### src/rtl/led_frame_sched_pkg.sv
// Shared types and constants for the WS2812B frame scheduler.
// Register offsets are the GPMC addresses that feed hblank_req and the pixel FIFO.
package led_frame_sched_pkg;

    typedef enum logic [2:0] {
        ST_IDLE,
        ST_LOAD,
        ST_SEND,
        ST_DRAIN,
        ST_LATCH
    } state_t;

    localparam int          LATCH_CYCLES_DEF = 5500;
    localparam int          BYTES_PER_PIXEL  = 3;
    localparam logic [15:0] REG_HBLANK       = 16'h0014;
    localparam logic [15:0] REG_PIX_FIFO     = 16'h1000;

    // 16-bit FIFO words needed to fill one pixel on every string.
    function automatic int words_per_set(input int n_strings);
        return BYTES_PER_PIXEL * n_strings / 2;
    endfunction

endpackage

### src/rtl/led_pixel_unpack.sv
// Splits 16-bit FIFO words into bytes and steers each byte into its string's pixel register.
// Stream byte k lands in string k/3 at byte position k%3, so b0 ends up in the low byte of each pixel.
module led_pixel_unpack
    import led_frame_sched_pkg::*;
#(
    parameter int N_STRINGS = 2,
    parameter int WIDX_W    = 2
) (
    input  logic                      clk,
    input  logic                      rst,
    input  logic                      load,
    input  logic [WIDX_W-1:0]         word_idx,
    input  logic [15:0]               word,
    output logic [24*N_STRINGS-1:0]   pix_data
);

    localparam int N_BYTES = BYTES_PER_PIXEL * N_STRINGS;

    logic [7:0] pix_byte [N_BYTES];

    // NOTE: these are plain registers rather than a RAM, so they take the reset and pix_data reads 0 afterwards.
    always_ff @(posedge clk) begin
        if (rst) begin
            for (int k = 0; k < N_BYTES; k++) begin
                pix_byte[k] <= '0;
            end
        end else if (load) begin
            for (int k = 0; k < N_BYTES; k++) begin
                if (word_idx == WIDX_W'(k / 2)) begin
                    pix_byte[k] <= (k % 2 != 0) ? word[15:8] : word[7:0];
                end
            end
        end
    end

    always_comb begin
        pix_data = '0;
        for (int k = 0; k < N_BYTES; k++) begin
            pix_data[(k / BYTES_PER_PIXEL) * 24 + (k % BYTES_PER_PIXEL) * 8 +: 8] = pix_byte[k];
        end
    end

endmodule

### src/rtl/led_frame_sched.sv
// Frame scheduler: pulls pixel words from the FIFO, hands one pixel per string to the
// serializers, then forces the reset/latch gap on the lines after every frame or hblank request.
module led_frame_sched
    import led_frame_sched_pkg::*;
#(
    parameter int N_STRINGS    = 2,
    parameter int N_LEDS       = 8,
    parameter int LATCH_CYCLES = LATCH_CYCLES_DEF
) (
    input  logic                      clk,
    input  logic                      rst,
    input  logic                      enable,
    input  logic                      hblank_req,
    input  logic [15:0]               fifo_data,
    input  logic                      fifo_empty,
    output logic                      fifo_rd_en,
    output logic [24*N_STRINGS-1:0]   pix_data,
    output logic                      pix_valid,
    input  logic [N_STRINGS-1:0]      pix_ready,
    input  logic [N_STRINGS-1:0]      ser_idle,
    output logic                      latch_active,
    output logic                      frame_done,
    output logic [15:0]               underflow_cnt
);

    localparam int N_WORDS = words_per_set(N_STRINGS);
    localparam int WIDX_W  = (N_WORDS > 1) ? $clog2(N_WORDS) : 1;
    localparam int PIDX_W  = (N_LEDS > 1) ? $clog2(N_LEDS) : 1;
    localparam int LCNT_W  = (LATCH_CYCLES > 1) ? $clog2(LATCH_CYCLES) : 1;

    if (N_STRINGS % 2 != 0) begin : g_bad_n_strings
        $error("led_frame_sched: N_STRINGS must be even");
    end

    state_t              state;
    logic [WIDX_W-1:0]   word_cnt;
    logic [PIDX_W-1:0]   pix_idx;
    logic [LCNT_W-1:0]   latch_cnt;
    logic                hblank_flag;
    logic                pop;
    logic                transfer;
    logic                last_word;

    // The FIFO is show-ahead, so the pop has to be combinational; rst gates it so a reset never eats a word.
    assign pop        = (state == ST_LOAD) && !fifo_empty && !rst;
    assign fifo_rd_en = pop;
    assign transfer   = pix_valid && (&pix_ready);
    assign last_word  = (word_cnt == WIDX_W'(N_WORDS - 1));

    led_pixel_unpack #(
        .N_STRINGS (N_STRINGS),
        .WIDX_W    (WIDX_W)
    ) u_unpack (
        .clk      (clk),
        .rst      (rst),
        .load     (pop),
        .word_idx (word_cnt),
        .word     (fifo_data),
        .pix_data (pix_data)
    );

    always_ff @(posedge clk) begin
        if (rst) begin
            state         <= ST_IDLE;
            word_cnt      <= '0;
            pix_idx       <= '0;
            latch_cnt     <= '0;
            hblank_flag   <= 1'b0;
            pix_valid     <= 1'b0;
            latch_active  <= 1'b0;
            frame_done    <= 1'b0;
            underflow_cnt <= '0;
        end else begin
            frame_done <= 1'b0;
            if (hblank_req) begin
                hblank_flag <= 1'b1;
            end

            case (state)
                ST_IDLE: begin
                    if (hblank_flag) begin
                        state <= ST_DRAIN;
                    end else if (enable && !fifo_empty) begin
                        state    <= ST_LOAD;
                        word_cnt <= '0;
                    end
                end

                ST_LOAD: begin
                    if (fifo_empty) begin
                        if (underflow_cnt != 16'hFFFF) begin
                            underflow_cnt <= underflow_cnt + 16'd1;
                        end
                    end else if (last_word) begin
                        state     <= ST_SEND;
                        pix_valid <= 1'b1;
                    end else begin
                        word_cnt <= word_cnt + 1'b1;
                    end
                end

                ST_SEND: begin
                    if (transfer) begin
                        pix_valid <= 1'b0;
                        if (pix_idx == PIDX_W'(N_LEDS - 1)) begin
                            state   <= ST_DRAIN;
                            pix_idx <= '0;
                        end else begin
                            state    <= ST_LOAD;
                            pix_idx  <= pix_idx + 1'b1;
                            word_cnt <= '0;
                        end
                    end
                end

                ST_DRAIN: begin
                    if (&ser_idle) begin
                        state        <= ST_LATCH;
                        latch_cnt    <= LCNT_W'(LATCH_CYCLES - 1);
                        latch_active <= 1'b1;
                    end
                end

                ST_LATCH: begin
                    // The clear here overrides a same-cycle hblank_req, so a request during the latch is absorbed.
                    if (latch_cnt == '0) begin
                        state        <= ST_IDLE;
                        latch_active <= 1'b0;
                        frame_done   <= 1'b1;
                        hblank_flag  <= 1'b0;
                    end else begin
                        latch_cnt <= latch_cnt - 1'b1;
                    end
                end

                default: state <= ST_IDLE;
            endcase
        end
    end

endmodule
### config.mk
export PLATFORM = ihp-sg13g2
export DESIGN_NAME = led_frame_sched
export DESIGN_NICKNAME = d
export VERILOG_FILES = /design/src/rtl/led_frame_sched_pkg.sv /design/src/rtl/led_pixel_unpack.sv /design/src/rtl/led_frame_sched.sv
export SDC_FILE = /design/constraint.sdc
export NUM_CORES = 1
export LEC_CHECK = 0
export BUFFER_PORTS_ARGS = -buffer_cell sg13g2_buf_2
export CAP_MARGIN = 10
export CORE_MARGIN = 25
export CORE_UTILIZATION = 56
export DETAILED_ROUTE_END_ITERATION = 8
export GPL_TIMING_DRIVEN = 0
export PLACE_DENSITY = 0.94
export SLEW_MARGIN = 20
export SYNTH_ARGS = -nofsm -noshare
export SYNTH_HDL_FRONTEND = slang
export SYNTH_HIERARCHICAL = 1
export SYNTH_SLANG_ARGS = --single-unit
export TNS_END_PERCENT = 50
### constraint.sdc
create_clock -name clk -period 1.6 [get_ports clk]
set_input_delay 0.08 -clock clk [delete_from_list [all_inputs] [get_ports clk]]
set_output_delay 0.08 -clock clk [all_outputs]
set_load 0.02 [all_outputs]
### ihp-sg13g2_excerpts/config.mk
# From ihp-sg13g2/config.mk (excerpt)
# The design's config.mk overrides what is set with ?=.
export DONT_USE_CELLS += \
sg13g2_lgcp_1 \
sg13g2_sighold \
sg13g2_slgcp_1 \
sg13g2_dfrbp_2
export IO_PLACER_V ?= Metal2
export IO_PLACER_H ?= Metal3
export MIN_ROUTING_LAYER    ?= Metal2
export MAX_ROUTING_LAYER    ?= Metal5
### ihp-sg13g2_excerpts/tech.lef
# From ihp-sg13g2/lef/sg13g2_tech.lef (excerpt)
LAYER Metal2
  TYPE ROUTING ;
  DIRECTION VERTICAL ;
  PITCH 0.48 ;
  WIDTH 0.20 ;
END Metal2
LAYER Metal3
  TYPE ROUTING ;
  DIRECTION HORIZONTAL ;
  PITCH 0.42 ;
  WIDTH 0.20 ;
END Metal3
LAYER Metal4
  TYPE ROUTING ;
  DIRECTION VERTICAL ;
  PITCH 0.48 ;
  WIDTH 0.20 ;
END Metal4
LAYER Metal5
  TYPE ROUTING ;
  DIRECTION HORIZONTAL ;
  PITCH 0.42 ;
  WIDTH 0.20 ;
END Metal5
# From ihp-sg13g2/lef/sg13g2_stdcell.lef (excerpt)
SITE CoreSite
  CLASS CORE ;
  SIZE 0.48 BY 3.78 ;
END CoreSite
### ihp-sg13g2_excerpts/setRC.tcl
# From ihp-sg13g2/setRC.tcl (excerpt)
# Resistance in kohm and capacitance in pF, per um of wire. Final timing uses extracted values instead.
set_layer_rc -layer Metal2 -resistance 2.53519E-03 -capacitance 1.69121E-04
set_layer_rc -layer Metal3 -resistance 1.54329E-03 -capacitance 1.82832E-04
set_layer_rc -layer Metal4 -resistance 6.31424E-04 -capacitance 1.66454E-04
set_layer_rc -layer Metal5 -resistance 6.84051E-04 -capacitance 8.57431E-05
set_wire_rc -signal -resistance 2.07259E-03 -capacitance 1.73072E-04
set_wire_rc -clock -resistance 2.48603E-03 -capacitance 1.44812E-04
### ihp-sg13g2_excerpts/cells.lib
/* Excerpt of the cell library that the flow read, with its values unchanged. Cells: for some kinds
   of gate, the type with the most total area after synthesis (run 1). Some cells of the worst setup
   path after synthesis (run 1) are included. Some of that path's arcs have their delay table, with
   only the index points near the path's slews and loads. Where several tables fit an arc's edges,
   the slowest sets its delay; tables that set no delay on this path are left out. Everything else
   is left out. */
/* ihp-sg13g2/lib/sg13g2_stdcell_typ_1p20V_25C.lib */
library (sg13g2_stdcell_typ_1p20V_25C) {
  delay_model : table_lookup;
  capacitive_load_unit (1,pf);
  leakage_power_unit : "1pW";
  time_unit : "1ns";
  voltage_unit : "1V";
  nom_temperature : 25;
  nom_voltage : 1.2;
  operating_conditions (sg13g2_stdcell_typ_1p20V_25C) {
    process : 1;
    temperature : 25;
    voltage : 1.2;
  }
  lu_table_template (TIMING_DELAY_7x7ds1) {
    variable_1 : input_net_transition;
    variable_2 : total_output_net_capacitance;
  }
  cell (sg13g2_buf_8) {
    area : 23.5872;
    pin (X) {
      direction : "output";
      function : "A";
      max_capacitance : 2.4;
      timing () {
        related_pin : "A";
        timing_sense : positive_unate;
        timing_type : combinational;
        cell_rise (TIMING_DELAY_7x7ds1) {
          index_1 ("0.174, 0.3294");
          index_2 ("0.001, 0.1872");
          values ( \
            "0.118276, 0.194256", \
            "0.153844, 0.234287" \
          );
        }
      }
    }
    pin (A) {
      direction : "input";
      capacitance : 0.00856578;
      rise_capacitance : 0.00870885;
      fall_capacitance : 0.00842272;
    }
  }
  cell (sg13g2_dfrbpq_1) {
    area : 48.9888;
    cell_leakage_power : 510.516;
    pin (Q) {
      direction : "output";
      function : "IQ";
      max_capacitance : 0.3;
      timing () {
        related_pin : "CLK";
        timing_sense : non_unate;
        timing_type : rising_edge;
        cell_fall (TIMING_DELAY_7x7ds1) {
          index_1 ("0.0186, 0.0966");
          index_2 ("0.001, 0.0234");
          values ( \
            "0.154285, 0.209118", \
            "0.191894, 0.246853" \
          );
        }
      }
    }
    pin (CLK) {
      direction : "input";
      capacitance : 0.00276968;
      rise_capacitance : 0.00296935;
      fall_capacitance : 0.00253673;
    }
    pin (D) {
      direction : "input";
      capacitance : 0.00141962;
      rise_capacitance : 0.00140953;
      fall_capacitance : 0.00142972;
    }
    pin (RESET_B) {
      direction : "input";
      capacitance : 0.00508666;
      rise_capacitance : 0.00509659;
      fall_capacitance : 0.00507838;
    }
    ff (IQ,IQN) {
      clear : "RESET_B'";
      clocked_on : "CLK";
      next_state : "D";
    }
  }
  cell (sg13g2_mux2_1) {
    area : 18.144;
    pin (X) {
      direction : "output";
      function : "(!S*A0)+(S*A1)";
      max_capacitance : 0.3;
      timing () {
        related_pin : "S";
        timing_sense : negative_unate;
        timing_type : combinational;
        when : "(A0 * !A1)";
        cell_fall (TIMING_DELAY_7x7ds1) {
          index_1 ("0.0186, 0.0966, 0.174");
          index_2 ("0.001, 0.0234");
          values ( \
            "0.138607, 0.204684", \
            "0.171992, 0.237997", \
            "0.193266, 0.259153" \
          );
        }
      }
    }
    pin (A0) {
      direction : "input";
      capacitance : 0.00278055;
      rise_capacitance : 0.00282301;
      fall_capacitance : 0.00273808;
    }
    pin (A1) {
      direction : "input";
      capacitance : 0.00288461;
      rise_capacitance : 0.0029269;
      fall_capacitance : 0.00284232;
    }
    pin (S) {
      direction : "input";
      capacitance : 0.00505031;
      rise_capacitance : 0.00509659;
      fall_capacitance : 0.00500403;
    }
  }
  cell (sg13g2_nand2b_1) {
    area : 9.072;
    pin (Y) {
      direction : "output";
      function : "!(!A_N*B)";
      max_capacitance : 0.3;
      timing () {
        related_pin : "A_N";
        timing_sense : positive_unate;
        timing_type : combinational;
        cell_fall (TIMING_DELAY_7x7ds1) {
          index_1 ("0.0186, 0.0966, 0.174");
          index_2 ("0.0234, 0.039");
          values ( \
            "0.158686, 0.222765", \
            "0.191487, 0.25572", \
            "0.211766, 0.276001" \
          );
        }
      }
    }
    pin (A_N) {
      direction : "input";
      capacitance : 0.00224218;
      rise_capacitance : 0.0022721;
      fall_capacitance : 0.00221226;
    }
    pin (B) {
      direction : "input";
      capacitance : 0.00302537;
      rise_capacitance : 0.00314371;
      fall_capacitance : 0.00290704;
    }
  }
  cell (sg13g2_nand3b_1) {
    area : 12.7008;
    cell_leakage_power : 134.524;
    pin (Y) {
      direction : "output";
      function : "!(!A_N*B*C)";
      max_capacitance : 0.3;
    }
    pin (A_N) {
      direction : "input";
      capacitance : 0.00222256;
      rise_capacitance : 0.00225252;
      fall_capacitance : 0.00219259;
    }
    pin (B) {
      direction : "input";
      capacitance : 0.00297309;
      rise_capacitance : 0.00307879;
      fall_capacitance : 0.00286738;
    }
    pin (C) {
      direction : "input";
      capacitance : 0.00298984;
      rise_capacitance : 0.00311115;
      fall_capacitance : 0.00286853;
    }
  }
  cell (sg13g2_nor4_1) {
    area : 10.8864;
    pin (Y) {
      direction : "output";
      function : "!(A+B+C+D)";
      max_capacitance : 0.3;
      timing () {
        related_pin : "D";
        timing_sense : negative_unate;
        timing_type : combinational;
        cell_rise (TIMING_DELAY_7x7ds1) {
          index_1 ("0.0966, 0.174");
          index_2 ("0.001, 0.0234, 0.039, 0.0648");
          values ( \
            "0.0957404, 0.36616, 0.550425, 0.854404", \
            "0.114737, 0.393262, 0.577371, 0.881373" \
          );
        }
      }
    }
    pin (A) {
      direction : "input";
      capacitance : 0.00298675;
      rise_capacitance : 0.0029524;
      fall_capacitance : 0.00302109;
    }
    pin (B) {
      direction : "input";
      capacitance : 0.003003;
      rise_capacitance : 0.00299387;
      fall_capacitance : 0.00301212;
    }
    pin (C) {
      direction : "input";
      capacitance : 0.00297233;
      rise_capacitance : 0.00298617;
      fall_capacitance : 0.00295848;
    }
    pin (D) {
      direction : "input";
      capacitance : 0.00283259;
      rise_capacitance : 0.00292446;
      fall_capacitance : 0.00274073;
    }
  }
  cell (sg13g2_o21ai_1) {
    area : 9.072;
    cell_leakage_power : 126.64;
    pin (Y) {
      direction : "output";
      function : "!((A1+A2)*B1)";
      max_capacitance : 0.3;
    }
    pin (A1) {
      direction : "input";
      capacitance : 0.00337155;
      rise_capacitance : 0.00346418;
      fall_capacitance : 0.00327892;
    }
    pin (A2) {
      direction : "input";
      capacitance : 0.0033406;
      rise_capacitance : 0.00352754;
      fall_capacitance : 0.00315366;
    }
    pin (B1) {
      direction : "input";
      capacitance : 0.00320963;
      rise_capacitance : 0.00329962;
      fall_capacitance : 0.00311964;
    }
  }
}
### Use of the excerpt's cells after synthesis (run 1)

Instances and area:

| cell | number | area of all instances (um^2) |
|---|---|---|
| dfrbpq_1 | 89 | 4360.0 |
| nand3b_1 | 37 | 469.9 |
| o21ai_1 | 48 | 435.5 |
| mux2_1 | 15 | 272.2 |
| nand2b_1 | 24 | 217.7 |
| nor4_1 | 4 | 43.5 |
| buf_8 | 1 | 23.6 |
| other types (27) | 247 | 2335.1 |
| total | 465 | 8157.5 |

### Worst setup path after synthesis (run 1), arc by arc

Ideal clock, no wire load.

| launch | value |
|---|---|
| path kind | flip-flop to flip-flop |
| launch clock arrival | 0.0000 ns |

Arcs:

| cell | pins | transitions | input transition (ns) | fanout | load (pF) | cell delay (ns) |
|---|---|---|---|---|---|---|
| dfrbpq_1 | CLK -> Q | rise -> fall | 0.0000 | 7 | 0.0198 | 0.1914 |
| nand2b_1 | A_N -> Y | fall -> fall | 0.0684 | 9 | 0.0280 | 0.1987 |
| nor4_1 | D -> Y | fall -> rise | 0.1700 | 4 | 0.0376 | 0.5600 |
| inv_4 | A -> Y | rise -> fall | 0.6710 | 1 | 0.0058 | 0.0755 |
| nor3_2 | A -> Y | fall -> rise | 0.0762 | 7 | 0.0392 | 0.2607 |
| buf_8 | A -> X | rise -> rise | 0.2773 | 10 | 0.0510 | 0.1631 |
| mux2_1 | S -> X | rise -> fall | 0.0490 | 1 | 0.0014 | 0.1529 |

| end of the path | value |
|---|---|
| arrival | 1.6022 ns |
| required time | 1.4782 ns |
| slack | -0.1240 ns |

==> impl_metrics.toml, run 1 <==
[timing]
fin_hold_ws_ps = 10.7
worst_slew_pin_slew_ps = 342
max_freq_mhz = 681
hold_viol = 0
slew_headroom_pct = 86.4
drv_fanout = 1
min_period_ps = 1470
fin_crit_sh_pct = 91.8
rsz0062_at_grt = "false"
setup_slack_ps = 131
setup_viol = 0
drv_slew = 0
finClkSkew_ps = 4.85

[cells_and_area]
nets = 733
design_area_mm2 = 0.0106
area_growth_pct = 29.8
fillers = 587
layout-drive-gt1-share_pct = 19.5
diodes = 0

[setup_path]
timing.rr.end = "u_unpack/pix_byte[0][4]"
worstReg2RegStart = "state[2]"
critical_path.max_fanout = 8
required_ps = 1810
reg2reg_depth = 8
endpoint_kind = "flip-flop"
rrSetupSlack_ps = 130
critical_path_arrival_ps = 1680
start_kind = "flip-flop"
critPathKind = "flip-flop to flip-flop"

[power]
fin_total_pwr_mw = 4.84
max-vdd-ir-drop_mv = 5.10
p_leak_nw = 290
power_density_mw_per_mm2 = 457

[clock_network]
cts-htree-levels = 4
clk_pin_slew_ps = 40
cts_tree = "done"
clk_latency_ps = 340
cts_sinks = 89
root_buffer = "buf_4"
cts_max_path_buffers = 2
numCtsBuffers = 17

[worst_hold_path]
holdCritStartpoint = "rst"
hold_path_depth = 4
hold_end = "state[1]"
worstHoldPathType = "input pin to flip-flop"

[yosys]
syn-cell-area_mm2 = 0.00816
yosysMostFrequentCell = "dfrbpq_1"
synthTopCellsByCount = "dfrbpq_1, o21ai_1, nor2b_1"
avgSynthCellArea_um2 = 17.5
synth_top_area_share_pct = 53.4
ys_seq_elements = 89
yosysSeqAreaShare_pct = 53.4
synth_cells = 465
yosys_warnings = 5
yosysTopAreaCell = "dfrbpq_1"
synth_area_leaders = "dfrbpq_1, nand3b_1, o21ai_1"
synth_ff_type = "dfrbpq_1"
synth_cell_types = 34

[global_routing]
grt_pass1_wl_mm = 30.0
grt_antenna_before_repair = 0
grt_pass1_vias = 4297
grt_max_degree = 17
track_usage_pct = 9.15
grt_overflow = 0

[floorplan]
fp.dieH_um = 171
die-area_mm2 = 0.0291
ios = 93
initial_core_util_pct = 58.0
rows = 31
die_x_um = 171
well_tap_count = 0
core_mm2 = 0.0141

[detailed_routing]
vias_per_cell = 5.87
routed_wl_mm = 19.4
wl_per_cell_um = 27.2
ant_nets = 0
vias = 4182
drt_pre_antenna_iters = 5
route.detailed.drc = 0
drtIter0Drc = 263

[run_status]
violations = "fanout limit"
outcome = "finished with violations"

[placed_design]
place_area_mm2 = 0.00981
portBuffers = 92
dp.final_hpwl_mm = 14.4
place.gp.congestion = 0.588
place_ws_ps = -345

[flow_run]
drv_cap = 0
state kept, by name, indices dropped and copies added, names as in the netlist:
name,count
frame_done,1
state,3
pix_idx,3
underflow_cnt,16
latch_cnt,13
u_unpack/pix_byte,48
pix_valid,1
hblank_flag,1
latch_active,1
word_cnt,2
per-stage QoR:
stage               std cells  util (%)  setup TNS [ps]
finish                    713      75.3               0
floorplan                 552         -               0
global placement          644      68.5            -242
detailed placement        668      69.8           -4690
CTS                       712      75.0               0
global route              713      75.3               0
kinds of logic after synthesis:
logic type / after synthesis / synth area share [%]
AND/OR/NAND/NOR: 224 / 27.0
flip-flops: 89 / 53.4
AO/OA/AOI/OAI: 73 / 8.58
buffers and inverters: 44 / 3.85
multiplexers: 21 / 4.80
XOR/XNOR: 12 / 2.14
other: 2 / 0.178
cell usage in the layout, fill, tap and decap left out, types with 4 or more instances in the layout:
cell	Yosys	routed
nand2_1	16	16
nor4_2	3	4
mux2_2	6	6
buf_8	1	17
nand3b_1	37	37
buf_2	1	102
dlygate4sd3_1	0	17
mux2_1	15	15
dfrbpq_1	89	88
xnor2_1	9	9
and3_1	7	7
o21ai_1	48	48
nand4_1	9	9
tiehi	2	89
inv_1	15	22
a21oi_1	16	16
nand3_1	12	12
nor3_1	25	25
nor2b_1	38	38
buf_4	0	4
nor2_1	34	34
nand2b_1	24	23
buf_1	26	42
and2_1	5	5
a221oi_1	5	5
metal layers:
metal   GRT usage (%)  share of wire, %  wire, um  vias to the layer above
Metal3           13.5                43      8240                      154
Metal2           24.0                53     10300                     1946
Metal4          0.358               4.5       866                        0
Metal5              0                 0         0                        -
Metal1              -                 -         -                     2082
critical path: stages, from the launching register on:
cell      delay, ps
dfrbpq_2        210
nand2b_2        140
buf_4           110
nor4_2          150
buf_2           140
inv_4            30
nor3_2          110
buf_1           230
mux2_2          230
final cells by class:
class / instances / area (um2) / share of cell area (%)
buffer: 28 / 225 / 2.12
tie: 89 / 646 / 6.10
clock inverter: 7 / 38.1 / 0.360
clock buffer: 17 / 392 / 3.70
sequential: 89 / 4360 / 41.2
inverter: 16 / 92.5 / 0.874
multi-input combinational: 330 / 3490 / 32.9
timing repair buffer: 137 / 1350 / 12.7
where the power goes:
| part | internal, mW | switching, mW |
|---|---|---|
| combinational | 0.179 | 0.226 |
| sequential | 3.06 | 0.0230 |
| clock | 0.767 | 0.580 |
how the worst max path moves through the flow:
stage | from | endpoint | slack (ps) | cells after the start
2_1_floorplan | state[2] | u_unpack/pix_byte[0][10] | 110 | 6
6_report | state[2] | u_unpack/pix_byte[0][4] | 130 | 8
5_1_grt | state[2] | u_unpack/pix_byte[0][34] | 30 | 10
3_5_place_dp | state[2] | u_unpack/pix_byte[0][8] | -340 | 8
3_3_place_gp | state[2] | u_unpack/pix_byte[0][13] | -30 | 6
4_1_cts | state[2] | u_unpack/pix_byte[0][19] | 20 | 9
what timing repair did:
| action | CTS | global route |
|---|---|---|
| hold endpoints to repair | 31 | 0 |
| gates resized for setup | 3 | 13 |
| setup buffers | 3 | 1 |
| setup endpoints to repair | 43 | 43 |
| hold buffers | 17 | 0 |
| pin swaps | 2 | 1 |
No activity file was read; power rests on OpenSTA's default activity.
==> inputs of run 2 (changes only) <==
==> constraint.sdc (replaced) <==
create_clock -name clk -period 1.6 [get_ports clk]
set_input_delay 0.24 -clock clk [delete_from_list [all_inputs] [get_ports clk]]
set_output_delay 0.24 -clock clk [all_outputs]
set_load 0.02 [all_outputs]
==> run 2 against run 1 <==
The run still ends with fanout limit unresolved. Largest power group unchanged. Critical path type unchanged. Clock skew about the same. Sequential cell count unchanged. Design area down 2.7%. Critical path depth up 2. Largest cell class unchanged. Core utilization down 2.0 points.
==> impl_metrics.toml, run 2 (synthesis results as in run 1) <==
[floorplan]
die-area_mm2 = 0.0291
well_tap_count = 0
ios = 93
fp.dieH_um = 171
die_x_um = 171
initial_core_util_pct = 58.0
rows = 31
core_mm2 = 0.0141

[clock_network]
root_buffer = "buf_4"
cts_tree = "done"
cts_max_path_buffers = 2
cts_sinks = 89
ctsHoldBuffers = 0
numCtsBuffers = 17
clk_pin_slew_ps = 40
cts-htree-levels = 4
clk_latency_ps = 330

[power]
power_density_mw_per_mm2 = 466
max-vdd-ir-drop_mv = 5.05
p_leak_nw = 299

[run_status]
violations = "fanout limit"
outcome = "finished with violations"

[setup_path]
endpoint_kind = "flip-flop"
reg2reg_depth = 10
critical_path.max_fanout = 8
critPathKind = "flip-flop to flip-flop"
critical_path_arrival_ps = 1660
timing.rr.end = "u_unpack/pix_byte[0][34]"
worstReg2RegStart = "state[2]"
required_ps = 1810
rrSetupSlack_ps = 150
start_kind = "flip-flop"
endpoint = "u_unpack/pix_byte[0][34]"
startpoint = "state[2]"

[timing]
worst_slew_pin_slew_ps = 342
fin_hold_ws_ps = 117
min_period_ps = 1450
setup_slack_ps = 148
finClkSkew_ps = 4.77
max_freq_mhz = 689
rsz0062_at_grt = "false"
hold_viol = 0
slew_headroom_pct = 86.4
drv_fanout = 1
drv_slew = 0
fin_crit_sh_pct = 90.8
setup_viol = 0

[detailed_routing]
drt_pre_antenna_iters = 4
ant_nets = 0
route.detailed.drc = 0
routed_wl_mm = 18.5
drtIter0Drc = 257
vias = 4054
vias_per_cell = 5.84
wl_per_cell_um = 26.6

[cells_and_area]
layout_commonest_cell = "buf_2"
area_growth_pct = 26.3
seq_area_mm2 = 0.00436
largest_reg_flops = 48
multi_input_area_mm2 = 0.00349
mostFrequentLayoutCells = "buf_2, tiehi, dfrbpq_1"
design_area_mm2 = 0.0103
nets = 714
regMostFlops = "u_unpack/pix_byte"
fillers = 612
top_regs = "u_unpack/pix_byte (48), underflow_cnt (16), latch_cnt (13)"
layout-drive-gt1-share_pct = 19.9
final_cell_count_no_fill = 694
diodes = 0

[placed_design]
portBuffers = 92
place_area_mm2 = 0.00981
dp.final_hpwl_mm = 14.4
place_ws_ps = -457
place_inst = 668
place.gp.congestion = 0.588

[global_routing]
grt_overflow = 0
track_usage_pct = 8.77
grt_pass1_vias = 4222
grt_max_degree = 17
grt_antenna_before_repair = 0
grt_pass1_wl_mm = 28.9

[worst_hold_path]
worstHoldPathType = "input pin to flip-flop"

[flow_run]
drv_cap = 0
==> run 2: metal layers <==
| layer | part of all wire [%] | track usage (%) | routed length (um) | vias up |
|---|---|---|---|---|
| Metal4 | 4.2 | 0.280 | 781 | 2 |
| Metal1 | - | - | - | 2049 |
| Metal2 | 52 | 22.4 | 9520 | 1875 |
| Metal3 | 44 | 13.4 | 8170 | 128 |
| Metal5 | 0.027 | 0 | 5 | - |
==> run 2: cell type report <==
class                           instances  area share (%)
Sequential cell                        89            42.3
Tie cell                               89            6.27
Clock buffer                           17            3.80
Clock inverter                          7           0.370
Inverter                               16           0.898
Buffer                                 28            2.15
Multi-Input combinational cell        330            33.9
Timing Repair Buffer                  118            10.3
==> run 2: power breakdown <==
part	total (mW)	internal [mW]	switching, mW
registers	3.09	3.06	0.0230
logic	0.376	0.155	0.221
clock network	1.34	0.767	0.578
total	4.81	3.98	0.821
==> run 2: stage by stage <==
| step | utilization, % | TNS, ps | power [mW] |
|---|---|---|---|
| 4_1_cts | 73.1 | 0 | 4.81 |
| 2_1_floorplan | - | 0 | 3.35 |
| 3_3_place_gp | 68.5 | -740 | 3.44 |
| 6_report | 73.3 | 0 | 4.81 |
| 3_5_place_dp | 69.8 | -9540 | 3.47 |
| 5_1_grt | 73.3 | 0 | 4.96 |
==> run 2: worst max-delay path: stages (launching register included) <==
cell      delay (ps)
dfrbpq_2         220
nand2b_2         130
buf_2            130
nor4_2           130
buf_8            120
nand3b_1          80
buf_1            130
buf_1            110
buf_2            120
nand3b_1          80
o21ai_1           70
==> run 2: worst min-delay path by stage <==
stage | startpoint | end | slack [ps] | cells past startpoint
floorplan | latch_cnt[6] | latch_cnt[6] | 290 | 2
global route | hblank_req | hblank_flag | 90 | 3
detailed placement | u_unpack/pix_byte[0][26] | u_unpack/pix_byte[0][26] | 290 | 2
global placement | u_unpack/pix_byte[0][46] | u_unpack/pix_byte[0][46] | 280 | 2
finish | hblank_req | hblank_flag | 120 | 3
CTS | hblank_req | hblank_flag | 100 | 3
==> run 2: what timing repair did <==
action / in CTS / in global routing
pin swaps: 2 / 1
hold endpoints to repair: 0 / 0
gates resized for setup: 3 / 10
setup endpoints to repair: 44 / 45
setup buffers: 2 / 0
==> inputs of run 3 (changes only) <==
--- a/config.mk
+++ b/config.mk
@@ -5,6 +5,7 @@
 export SDC_FILE = /design/constraint.sdc
 export NUM_CORES = 1
 export LEC_CHECK = 0
+export ABC_CLOCK_PERIOD_IN_PS = 1600
 export BUFFER_PORTS_ARGS = -buffer_cell sg13g2_buf_2
 export CAP_MARGIN = 10
 export CORE_MARGIN = 25
==> constraint.sdc (replaced) <==
create_clock -name clk -period 1.6 [get_ports clk]
set_input_delay 0.32 -clock clk [delete_from_list [all_inputs] [get_ports clk]]
set_output_delay 0.32 -clock clk [all_outputs]
set_load 0.02 [all_outputs]
==> run 3 against run 2 <==
The run still ends with fanout limit unresolved. Global-route usage about the same. Sequential cell count is the same. Register-to-register slack got worse by 50 ps. Sequential share of layout area barely moved. Clock skew about the same. Final cell count is 0.14% higher. Core utilization fell by 0.077 points. Highest routed layer is now Metal4. Via count increased by 0.25%. Non-clock buffer count up 1. Combinational power about the same. Worst setup slack lost 71 ps.
==> impl_metrics.toml, run 3 (synthesis results as in run 1) <==
[cells_and_area]
layout-drive-gt1-share_pct = 19.6
top_regs = "u_unpack/pix_byte (48), underflow_cnt (16), latch_cnt (13)"
final_cell_count_no_fill = 695
fillers = 615
mostFrequentLayoutCells = "buf_2, tiehi, dfrbpq_1"
diodes = 0
layout_commonest_cell = "buf_2"
regMostFlops = "u_unpack/pix_byte"
largest_reg_flops = 48
nets = 715
design_area_mm2 = 0.0103
fin_util_pct = 73.2
area_growth_pct = 26.2

[detailed_routing]
dr_wl_metal4_um = 713
wl_metal3_mm = 8.17
ant_nets = 0
wl_per_cell_um = 26.6
routed_wl_mm = 18.5
vias = 4064
drt_pre_antenna_iters = 4
vias_per_cell = 5.85
route.detailed.drc = 0
drtIter0Drc = 255
metal2_length_mm = 9.62

[clock_network]
cts_sinks = 89
cts_tree = "done"
cts_max_path_buffers = 2
cts-htree-levels = 4
root_buffer = "buf_4"
numCtsBuffers = 17
ctsHoldBuffers = 0
clk_pin_slew_ps = 30
clk_latency_ps = 340

[floorplan]
well_tap_count = 0
fp.dieH_um = 171
die-area_mm2 = 0.0291
core_mm2 = 0.0141
die_x_um = 171
ios = 93
initial_core_util_pct = 58.0
rows = 31

[power]
power_density_mw_per_mm2 = 467
max-vdd-ir-drop_mv = 4.58
p_leak_nw = 299
fin_total_pwr_mw = 4.81

[timing]
finClkSkew_ps = 4.51
fin_hold_ws_ps = 197
max_freq_mhz = 656
slew_headroom_pct = 86.3
fin_crit_sh_pct = 95.2
setup_viol = 0
hold_viol = 0
fin_tns_setup_ps = 0
drv_slew = 0
setup_slack_ps = 76.6
rsz0062_at_grt = "false"
drv_fanout = 1
min_period_ps = 1520
worst_slew_pin_slew_ps = 342

[placed_design]
place_ws_ps = -537
dp.final_hpwl_mm = 14.4
place.gp.congestion = 0.588
place_inst = 668
portBuffers = 92
place_area_mm2 = 0.00981

[run_status]
outcome = "finished with violations"
violations = "fanout limit"

[setup_path]
cpMaxStageDelayCell = "dfrbpq_2"
critical_path.max_fanout = 8
reg2reg_depth = 10
start_kind = "flip-flop"
crit_family = "buffers and inverters"
crit_chain = "nand2b_1 -> buf_2 -> nor4_2 -> buf_8 -> buf_2"
critPathKind = "flip-flop to output pin"
critical_path_arrival_ps = 1200
crit_buf_inv = 3
required_ps = 1280
cpPeakStageDelay_ps = 220
rrSetupSlack_ps = 100
crit_path_frequent_cell = "buf_2"
timing.rr.end = "u_unpack/pix_byte[0][37]"
endpoint_kind = "output pin"
worstReg2RegStart = "state[2]"

[global_routing]
grt_antenna_before_repair = 0
grt_pass1_vias = 4216
track_usage_pct = 8.75
grt_pass1_wl_mm = 28.8
grt_overflow = 0
grt_max_degree = 17

[worst_hold_path]
worstHoldPathType = "input pin to flip-flop"
hold_path_depth = 3
hold_end = "hblank_flag"
holdCritStartpoint = "hblank_req"

[flow_run]
drv_cap = 0
[run 3: changes by cell type in the layout (fill, tap and decap cells not counted), sizes merged]
cell  delta
buf      +1
[run 3: report_power, final]
part	switching, mW	internal, mW
registers	0.0223	3.06
clock network	0.579	0.767
logic	0.220	0.157
total	0.822	3.99
[run 3: cell type report]
cell class / count / area, um2 / area share [%]
tie cells: 89 / 646 / 6.27
multi-input cells: 330 / 3480 / 33.8
flip-flops and latches: 89 / 4360 / 42.4
plain buffers: 28 / 221 / 2.15
inverters: 16 / 92.5 / 0.899
clock buffers: 17 / 392 / 3.81
repair buffers: 119 / 1060 / 10.3
clock inverters: 7 / 38.1 / 0.370
[run 3: routing by layer]
| layer | part of all wire [%] | GRT usage [%] | vias to the layer above |
|---|---|---|---|
| Metal1 | - | - | 2049 |
| Metal5 | 0 | 0 | - |
| Metal3 | 44 | 13.4 | 124 |
| Metal2 | 52 | 22.4 | 1891 |
| Metal4 | 3.9 | 0.280 | 0 |
[run 3: tightest hold or removal path: cells and delay by family]
kind / cells / cell delay (ps)
buffers and inverters: 1 / 60
AOI/OAI and AO/OA: 1 / 80
and+or+nand+nor: 1 / 40
[run 3: worst max-delay path by stage]
stage | from | end | slack, ps | depth (start not counted)
CTS | state[2] | fifo_rd_en | 50 | 5
floorplan | rst | u_unpack/pix_byte[0][10] | 70 | 6
finish | state[2] | fifo_rd_en | 80 | 5
global placement | rst | u_unpack/pix_byte[0][13] | -150 | 7
global route | state[2] | fifo_rd_en | 10 | 5
detailed placement | rst | u_unpack/pix_byte[0][8] | -540 | 9
[run 3: repair_timing]
action                     in CTS  in global routing
setup buffers                   3                  0
pin swaps                       2                  0
resized for setup               3                  7
setup endpoints to repair      44                 30
